--- config.mk ---
export PLATFORM = ihp-sg13g2
export DESIGN_NAME = io_mmio_ctrl_flat
export DESIGN_NICKNAME = d
export VERILOG_FILES = /design/src/rtl/io_mmio_pkg.sv /design/src/rtl/io_mmio_ctrl_if.sv /design/src/rtl/io_sync_fifo.sv /design/src/rtl/io_mmio_ctrl.sv /design/src/flat_wrapper.sv
export SDC_FILE = /design/constraint.sdc
export NUM_CORES = 1
export LEC_CHECK = 0
export BUFFER_PORTS_ARGS = -buffer_cell sg13g2_buf_2
export CORE_MARGIN = 20
export CORE_UTILIZATION = 61
export DETAILED_ROUTE_END_ITERATION = 6
export GPL_TIMING_DRIVEN = 0
export PLACE_DENSITY = 0.89
export SLEW_MARGIN = 20
export SYNTH_ARGS = -nofsm -noshare
export SYNTH_HDL_FRONTEND = slang
export SYNTH_SLANG_ARGS = --single-unit
--- constraint.sdc ---
create_clock -name clk -period 3.9 [get_ports clk]
set_clock_uncertainty 0.05 [all_clocks]
set_input_delay 0.195 -clock clk [delete_from_list [all_inputs] [get_ports clk]]
set_output_delay 0.195 -clock clk [all_outputs]
set_load 0.02 [all_outputs]
--- src/rtl/io_mmio_pkg.sv ---
// Shared definitions for the memory-mapped I/O controller: region nibble,
// register offsets, TX state encoding and the status-word packer.
package io_mmio_pkg;

  // Upper address nibble of the I/O region (decoded by the core, not here)
  localparam logic [3:0] IO_REGION  = 4'h8;

  // Register offsets within the region (addr[7:0])
  localparam logic [7:0] IO_STATUS  = 8'h00;
  localparam logic [7:0] IO_RX      = 8'h04;
  localparam logic [7:0] IO_TX      = 8'h08;
  localparam logic [7:0] IO_CYC     = 8'h10;
  localparam logic [7:0] IO_INST    = 8'h14;
  localparam logic [7:0] IO_CNT_RST = 8'h18;

  // TX holding-register state: idle (can accept a store) or pending handshake
  typedef enum logic {
    TX_IDLE = 1'b0,
    TX_PEND = 1'b1
  } tx_state_e;

  // Status register layout: {30'b0, rx_avail, tx_ready}
  function automatic logic [31:0] status_word(input logic rx_avail, input logic tx_ready);
    return {30'b0, rx_avail, tx_ready};
  endfunction

endpackage

--- src/rtl/io_mmio_ctrl_if.sv ---
// Bus bundle between the core load/store stage, the UART ports and the
// I/O controller. The master side is the core/UART environment, the slave
// side is io_mmio_ctrl.
interface io_mmio_ctrl_if;

  // CPU load/store side
  logic [31:0] io_addr;
  logic [31:0] io_wdata;
  logic        io_we;
  logic        io_re;
  logic [31:0] io_rdata;
  logic        inst_retire;

  // uart_receiver side
  logic [7:0]  uart_rx_data_out;
  logic        uart_rx_data_out_valid;
  logic        uart_rx_data_out_ready;

  // uart_transmitter side
  logic [7:0]  uart_tx_data_in;
  logic        uart_tx_data_in_valid;
  logic        uart_tx_data_in_ready;

  modport master (
    output io_addr, io_wdata, io_we, io_re, inst_retire,
    output uart_rx_data_out, uart_rx_data_out_valid, uart_tx_data_in_ready,
    input  io_rdata, uart_rx_data_out_ready, uart_tx_data_in, uart_tx_data_in_valid
  );

  modport slave (
    input  io_addr, io_wdata, io_we, io_re, inst_retire,
    input  uart_rx_data_out, uart_rx_data_out_valid, uart_tx_data_in_ready,
    output io_rdata, uart_rx_data_out_ready, uart_tx_data_in, uart_tx_data_in_valid
  );

endinterface

--- src/rtl/io_sync_fifo.sv ---
// Single-clock FIFO with registered read/write pointers and occupancy count.
// Push is ignored when full and pop is ignored when empty; a simultaneous
// push and pop leaves the count unchanged. DEPTH must be a power of two so
// the pointers wrap naturally.
module io_sync_fifo #(
  parameter int WIDTH = 8,
  parameter int DEPTH = 4
) (
  input  logic                       clk,
  input  logic                       rst,
  input  logic                       i_push,
  input  logic [WIDTH-1:0]           i_data,
  input  logic                       i_pop,
  output logic [WIDTH-1:0]           o_data,
  output logic                       o_full,
  output logic                       o_empty,
  output logic [$clog2(DEPTH):0]     o_count
);

  localparam int AW = $clog2(DEPTH);

  logic [WIDTH-1:0] r_mem [DEPTH];
  logic [AW-1:0]    r_wr_ptr;
  logic [AW-1:0]    r_rd_ptr;
  logic [AW:0]      r_count;

  logic w_do_push;
  logic w_do_pop;

  assign o_full    = (r_count == (AW+1)'(DEPTH));
  assign o_empty   = (r_count == '0);
  assign o_count   = r_count;
  assign o_data    = r_mem[r_rd_ptr];

  assign w_do_push = i_push && !o_full;
  assign w_do_pop  = i_pop && !o_empty;

  // Storage write; contents need no reset since the pointers define validity
  always_ff @(posedge clk) begin
    if (w_do_push) begin
      r_mem[r_wr_ptr] <= i_data;
    end
  end

  // Pointer and occupancy bookkeeping
  always_ff @(posedge clk or posedge rst) begin
    if (rst) begin
      r_wr_ptr <= '0;
      r_rd_ptr <= '0;
      r_count  <= '0;
    end else begin
      if (w_do_push) begin
        r_wr_ptr <= r_wr_ptr + AW'(1);
      end
      if (w_do_pop) begin
        r_rd_ptr <= r_rd_ptr + AW'(1);
      end
      case ({w_do_push, w_do_pop})
        2'b10:   r_count <= r_count + (AW+1)'(1);
        2'b01:   r_count <= r_count - (AW+1)'(1);
        default: r_count <= r_count;
      endcase
    end
  end

endmodule

--- src/rtl/io_mmio_ctrl.sv ---
// Memory-mapped I/O controller: decodes addr[7:0] of the I/O region,
// buffers UART RX bytes in a small FIFO, holds one pending TX byte until the
// transmitter accepts it, and provides cycle / retired-instruction counters.
// Loads return registered data one cycle after io_re, like dmem/bios_mem.
module io_mmio_ctrl
  import io_mmio_pkg::*;
#(
  parameter int RX_FIFO_DEPTH = 4
) (
  input  logic         clk,
  input  logic         rst,
  io_mmio_ctrl_if.slave bus
);

  localparam int CNT_W = $clog2(RX_FIFO_DEPTH) + 1;

  // Address decode
  logic [7:0]       w_off;
  logic             w_wr_tx;
  logic             w_wr_cnt_rst;
  logic             w_rd_rx;

  // RX FIFO
  logic             w_fifo_push;
  logic             w_fifo_pop;
  logic [7:0]       w_fifo_head;
  logic             w_fifo_full;
  logic             w_fifo_empty;
  logic [CNT_W-1:0] w_fifo_count;

  // TX holding register
  tx_state_e        r_tx_state;
  tx_state_e        w_tx_state_next;
  logic             w_tx_load;
  logic [7:0]       r_tx_data;
  logic             w_tx_ready;

  // Counters and read path
  logic [31:0]      r_cycle_cnt;
  logic [31:0]      r_inst_cnt;
  logic [31:0]      r_rdata;
  logic [31:0]      w_rdata_next;

  // Upper address/data bits and the FIFO count are not needed here; the core
  // gates the region and only the low data byte goes to the transmitter.
  logic             w_unused;
  assign w_unused = ^{bus.io_addr[31:8], bus.io_wdata[31:8], w_fifo_count};

  assign w_off        = bus.io_addr[7:0];
  assign w_wr_tx      = bus.io_we && (w_off == IO_TX);
  assign w_wr_cnt_rst = bus.io_we && (w_off == IO_CNT_RST);
  assign w_rd_rx      = bus.io_re && (w_off == IO_RX);

  // A receiver byte is taken whenever there is room; a pop only happens when
  // a load of the RX register finds data.
  assign w_fifo_push  = bus.uart_rx_data_out_valid && !w_fifo_full;
  assign w_fifo_pop   = w_rd_rx && !w_fifo_empty;

  io_sync_fifo #(
    .WIDTH (8),
    .DEPTH (RX_FIFO_DEPTH)
  ) u_rx_fifo (
    .clk     (clk),
    .rst     (rst),
    .i_push  (w_fifo_push),
    .i_data  (bus.uart_rx_data_out),
    .i_pop   (w_fifo_pop),
    .o_data  (w_fifo_head),
    .o_full  (w_fifo_full),
    .o_empty (w_fifo_empty),
    .o_count (w_fifo_count)
  );

  assign bus.uart_rx_data_out_ready = !w_fifo_full;

  // TX state register
  always_ff @(posedge clk or posedge rst) begin
    if (rst) begin
      r_tx_state <= TX_IDLE;
    end else begin
      r_tx_state <= w_tx_state_next;
    end
  end

  // TX next state: accept a store only when idle, release after handshake
  always_comb begin
    w_tx_state_next = r_tx_state;
    w_tx_load       = 1'b0;
    case (r_tx_state)
      TX_IDLE: begin
        if (w_wr_tx) begin
          w_tx_state_next = TX_PEND;
          w_tx_load       = 1'b1;
        end
      end
      TX_PEND: begin
        if (bus.uart_tx_data_in_ready) begin
          w_tx_state_next = TX_IDLE;
        end
      end
      default: w_tx_state_next = TX_IDLE;
    endcase
  end

  // TX data byte: captured on an accepted store, otherwise held
  always_ff @(posedge clk or posedge rst) begin
    if (rst) begin
      r_tx_data <= '0;
    end else if (w_tx_load) begin
      r_tx_data <= bus.io_wdata[7:0];
    end
  end

  assign w_tx_ready                = (r_tx_state == TX_IDLE);
  assign bus.uart_tx_data_in       = r_tx_data;
  assign bus.uart_tx_data_in_valid = (r_tx_state == TX_PEND);

  // Free-running counters; a counter-reset store wins over the increment
  always_ff @(posedge clk or posedge rst) begin
    if (rst) begin
      r_cycle_cnt <= '0;
      r_inst_cnt  <= '0;
    end else if (w_wr_cnt_rst) begin
      r_cycle_cnt <= '0;
      r_inst_cnt  <= '0;
    end else begin
      r_cycle_cnt <= r_cycle_cnt + 32'd1;
      r_inst_cnt  <= r_inst_cnt + {31'b0, bus.inst_retire};
    end
  end

  // Load data mux; all sources are pre-update values of this cycle
  always_comb begin
    w_rdata_next = '0;
    case (w_off)
      IO_STATUS: w_rdata_next = status_word(!w_fifo_empty, w_tx_ready);
      IO_RX:     w_rdata_next = w_fifo_empty ? 32'd0 : {24'b0, w_fifo_head};
      IO_CYC:    w_rdata_next = r_cycle_cnt;
      IO_INST:   w_rdata_next = r_inst_cnt;
      default:   w_rdata_next = '0;
    endcase
  end

  // Registered load data, held until the next load
  always_ff @(posedge clk or posedge rst) begin
    if (rst) begin
      r_rdata <= '0;
    end else if (bus.io_re) begin
      r_rdata <= w_rdata_next;
    end
  end

  assign bus.io_rdata = r_rdata;

endmodule

--- src/flat_wrapper.sv ---
// flat-port wrapper written by rule: the top's interface ports become plain ports
module io_mmio_ctrl_flat import io_mmio_pkg::*;
#(
  parameter int RX_FIFO_DEPTH = 4
)
  (clk, rst, bus_io_addr, bus_io_wdata, bus_io_we, bus_io_re, bus_inst_retire, bus_uart_rx_data_out, bus_uart_rx_data_out_valid, bus_uart_tx_data_in_ready, bus_io_rdata, bus_uart_rx_data_out_ready, bus_uart_tx_data_in, bus_uart_tx_data_in_valid);
  io_mmio_ctrl_if bus_i ();
  input  logic clk;
  input  logic rst;
  input wire logic [$bits(bus_i.io_addr)-1:0] bus_io_addr;
  input wire logic [$bits(bus_i.io_wdata)-1:0] bus_io_wdata;
  input wire logic [$bits(bus_i.io_we)-1:0] bus_io_we;
  input wire logic [$bits(bus_i.io_re)-1:0] bus_io_re;
  input wire logic [$bits(bus_i.inst_retire)-1:0] bus_inst_retire;
  input wire logic [$bits(bus_i.uart_rx_data_out)-1:0] bus_uart_rx_data_out;
  input wire logic [$bits(bus_i.uart_rx_data_out_valid)-1:0] bus_uart_rx_data_out_valid;
  input wire logic [$bits(bus_i.uart_tx_data_in_ready)-1:0] bus_uart_tx_data_in_ready;
  output wire logic [$bits(bus_i.io_rdata)-1:0] bus_io_rdata;
  output wire logic [$bits(bus_i.uart_rx_data_out_ready)-1:0] bus_uart_rx_data_out_ready;
  output wire logic [$bits(bus_i.uart_tx_data_in)-1:0] bus_uart_tx_data_in;
  output wire logic [$bits(bus_i.uart_tx_data_in_valid)-1:0] bus_uart_tx_data_in_valid;
  assign bus_i.io_addr = bus_io_addr;
  assign bus_i.io_wdata = bus_io_wdata;
  assign bus_i.io_we = bus_io_we;
  assign bus_i.io_re = bus_io_re;
  assign bus_i.inst_retire = bus_inst_retire;
  assign bus_i.uart_rx_data_out = bus_uart_rx_data_out;
  assign bus_i.uart_rx_data_out_valid = bus_uart_rx_data_out_valid;
  assign bus_i.uart_tx_data_in_ready = bus_uart_tx_data_in_ready;
  assign bus_io_rdata = bus_i.io_rdata;
  assign bus_uart_rx_data_out_ready = bus_i.uart_rx_data_out_ready;
  assign bus_uart_tx_data_in = bus_i.uart_tx_data_in;
  assign bus_uart_tx_data_in_valid = bus_i.uart_tx_data_in_valid;
  io_mmio_ctrl #(.RX_FIFO_DEPTH(RX_FIFO_DEPTH)) u_core (.clk(clk), .rst(rst), .bus(bus_i));
endmodule
==> impl_metrics.py <==
metrics = {
    "status": {
        "outcome": "finished, violations left",
        "violations": "max-fanout violations",
    },
    "sta": {
        "hold_slack_ps": 19.2,
        "fin_crit_sh_pct": 46.2,
        "period_needed_ps": 1800,
        "hold_violations": 0,
        "rsz0062_at_grt": "no",
        "tightest_slew_ps": 397,
        "drv_fanout": 1,
        "setup_viol": 0,
        "max_slew_margin_pct": 84.2,
        "slew_violations": 0,
        "fmax_mhz": 555,
        "setup_tns_ps": 0,
    },
    "setup_path": {
        "crit_fanout": 8,
        "cpPeakStageDelay_ps": 320,
        "required_ps": 4100,
        "crit_start": "u_core.r_cycle_cnt[1]",
        "rrSetupSlack_ps": 2100,
        "cp_top_family": "simple AND/OR/NAND/NOR gates",
        "cp_common_cell": "nand4_1",
        "endpoint_kind": "flip-flop",
        "cp-start-kind": "flip-flop",
        "critical_path_arrival_ps": 2000,
        "r2r_start": "u_core.r_cycle_cnt[1]",
        "crit_slowest_cell": "nor4_2",
        "critPathKind": "flip-flop to flip-flop",
        "crit_chain": "buf_2 > nand4_1 > or2_2 > buf_4 > buf_1 > nor4_2 > nand4_1 > mux2_1",
        "path_buf_inv": 3,
    },
    "finish": {
        "diodes": 0,
        "final_cell_area_mm2": 0.0161,
        "seqCellArea_mm2": 0.00705,
        "syn_to_final_growth_pct": 23.7,
        "stdcell_count": 920,
        "nFillCells": 695,
        "fin_nets": 985,
        "multiInputGateArea_mm2": 0.00523,
        "drive_gt1_share_pct": 15.0,
    },
    "pwr": {
        "peakVddDrop_mv": 3.21,
        "power_mw": 4.86,
        "powerDensity_mw_per_mm2": 302,
        "p_leak_nw": 416,
    },
    "routing": {
        "viasPerCell": 6.63,
        "via_count": 6096,
        "drt_drc_violations_left": 0,
        "wl_metal2_mm": 15.0,
        "wl_metal4_mm": 1.90,
        "routedWlPerCell_um": 31.1,
        "ant_nets": 0,
        "drtIter0Drc": 549,
        "route.metal3.wl_mm": 11.6,
        "routed_wl_mm": 28.6,
        "dr.max_layer_used": "Metal5",
        "first_pass_iters": 5,
    },
    "placement": {
        "place.port_buffers": 70,
        "place_area_mm2": 0.0142,
        "dpl.cell_count": 838,
        "hpwl_mm": 19.1,
        "gp_congestion": 0.500,
    },
    "clocking": {
        "clock_latency_ps": 370,
        "cts.sinks": 144,
        "clockBufferDepth": 3,
        "clk_pin_slew_worst_paths_ps": 30,
        "htree_levels": 5,
        "cts_made_buffers": 49,
        "cts_setup_buffers": 0,
        "clock-root-buffer": "buf_8",
        "tritoncts": "built",
    },
    "global_routing": {
        "grt_usage_pct": 11.3,
        "grt_pass1_vias": 6118,
        "overflow": 0,
        "grt_pass1_wl_mm": 44.1,
        "grt_max_degree": 17,
        "antenna_found_initial": 0,
    },
    "floorplanning": {
        "fp.dieH_um": 186,
        "chipWidth_um": 186,
        "taps": 0,
        "core_mm2": 0.0203,
        "num_io_pins": 121,
        "placementRows": 37,
        "die_area_mm2": 0.0346,
        "start_util_pct": 63.9,
    },
    "synthesis": {
        "avgSynthCellArea_um2": 18.9,
        "ys_warn_count": 1,
        "syn_area_mm2": 0.0130,
        "synth.distinct_cells": 35,
        "ys_seq_elements": 144,
        "syn_inst": 689,
        "yosysTopAreaCellShare_pct": 54.3,
        "synth_area_leaders": "dfrbpq_1 (54%), mux2_1 (10%), nor2_1 (4.7%)",
        "ys_seq_area_share_pct": 54.3,
        "synth_area_leader_cell": "dfrbpq_1",
    },
    "hold_path": {
        "hold_start": "bus_inst_retire",
        "worstHoldPathType": "input pin to flip-flop",
    },
    "flow_run": {
        "maxCapViolCount": 0,
    },
}
==> cell usage after synthesis <==
master and count:
buf_2 5, and4_2 2, tiehi 1, or4_2 1, nor2_1 85, nand4_1 21, nand3_1 47, nor2b_1 8
dfrbpq_1 144, a21oi_1 15, or3_1 1, and2_1 9, nand2b_1 6, buf_1 41, mux2_1 72, a22oi_1 7
nand2_1 29, nand3b_1 2, nor4_1 6, buf_4 5, o21ai_1 35, xor2_1 28, a221oi_1 2, mux2_2 1
nor4_2 2, or4_1 3, xnor2_1 30, inv_1 45, buf_8 2, mux4_1 8, nor3_1 16, a21o_1 2
and4_1 4, or2_2 1, or2_1 3
==> layer usage <==
metal	global-route usage, %	up-vias
Metal4	0.851	13
Metal3	16.2	308
Metal2	29.7	2890
Metal5	0	-
Metal1	-	2885
==> report_power, final <==
group | switching (mW) | internal [mW] | total, mW
Sequential | 0.151 | 2.37 | 2.52
Clock | 0.541 | 1.23 | 1.77
Combinational | 0.262 | 0.306 | 0.568
Total | 0.954 | 3.90 | 4.86
==> sequential cells by signal, indices dropped and copies added, names as in the netlist <==
signal and flops:
u_core.bus.io_rdata 32, u_core.r_cycle_cnt 32, u_core.r_inst_cnt 32, u_core.u_rx_fifo.r_mem 32, u_core.bus.uart_tx_data_in 8, u_core.u_rx_fifo.o_count 3
u_core.u_rx_fifo.r_rd_ptr 2, u_core.u_rx_fifo.r_wr_ptr 2, u_core.bus.uart_tx_data_in_valid 1
==> worst reg2reg max path, stage delays in order, from the launching register on <==
cell and delay (ps):
dfrbpq_1 190, buf_2 120, nand4_1 210, or2_2 200, buf_4 90, buf_1 150, nor4_2 320, nand4_1 190
mux2_1 170
==> final timing paths <==
kind                                            to  cells past startpoint
max reg2reg                 u_core.r_cycle_cnt[28]                      8
min reg2reg                u_core.bus.io_rdata[19]                      2
max in group asynchronous   u_core.r_cycle_cnt[14]                      7
min                           u_core.r_inst_cnt[0]                      3
min in group asynchronous     u_core.r_inst_cnt[9]                      4
max                         u_core.r_cycle_cnt[28]                      8
==> cells by family after synthesis <==
family                 after synthesis  share of synthesized area [%]
AO/OA/AOI/OAI                       61                           4.49
XOR/XNOR                            58                           6.48
buffers and inverters               98                           5.44
flip-flops                         144                           54.3
multiplexers                        81                           12.5
other                                1                         0.0558
AND/OR/NAND/NOR                    246                           16.7
==> cells in the final DEF, fill, tap and decap left out, types with 3 or more instances in the layout <==
master and count:
dfrbpq_1 144, buf_1 89, nor2_1 85, buf_2 75
mux2_1 72, inv_1 61, nand3_1 47, o21ai_1 35
buf_8 35, tiehi 32, xnor2_1 30, nand2_1 29
xor2_1 28, nand4_1 21, dlygate4sd3_1 17, nor3_1 16
buf_16 16, a21oi_1 15, and2_1 9, mux4_1 8
nor2b_1 8, a22oi_1 7, nor4_1 6, nand2b_1 6
buf_4 5, and4_1 4, or2_1 3, or4_1 3
==> final cells by class <==
cell class                      instances  share of cell area, %
Inverter                               45                   1.52
Clock inverter                         16                  0.542
Timing Repair Buffer                  135                   7.84
Clock buffer                           49                   9.36
Tie cell                               32                   1.44
Buffer                                 53                   2.88
Multi-Input combinational cell        446                   32.5
Sequential cell                       144                   43.9
==> stage by stage <==
step | worst slack, ps | util (%)
finish | 2100 | 79.0
global route | 2030 | 79.0
CTS | 2140 | 78.9
detailed placement | 1900 | 69.8
global placement | 839 | 68.1
floorplan | 1530 | -
==> what timing repair did <==
action                                 in CTS  in global routing
resized for setup                           0                  0
endpoints found under the hold margin      34                  1
hold buffers                               16                  1
Power figures use the tool's default switching activity.
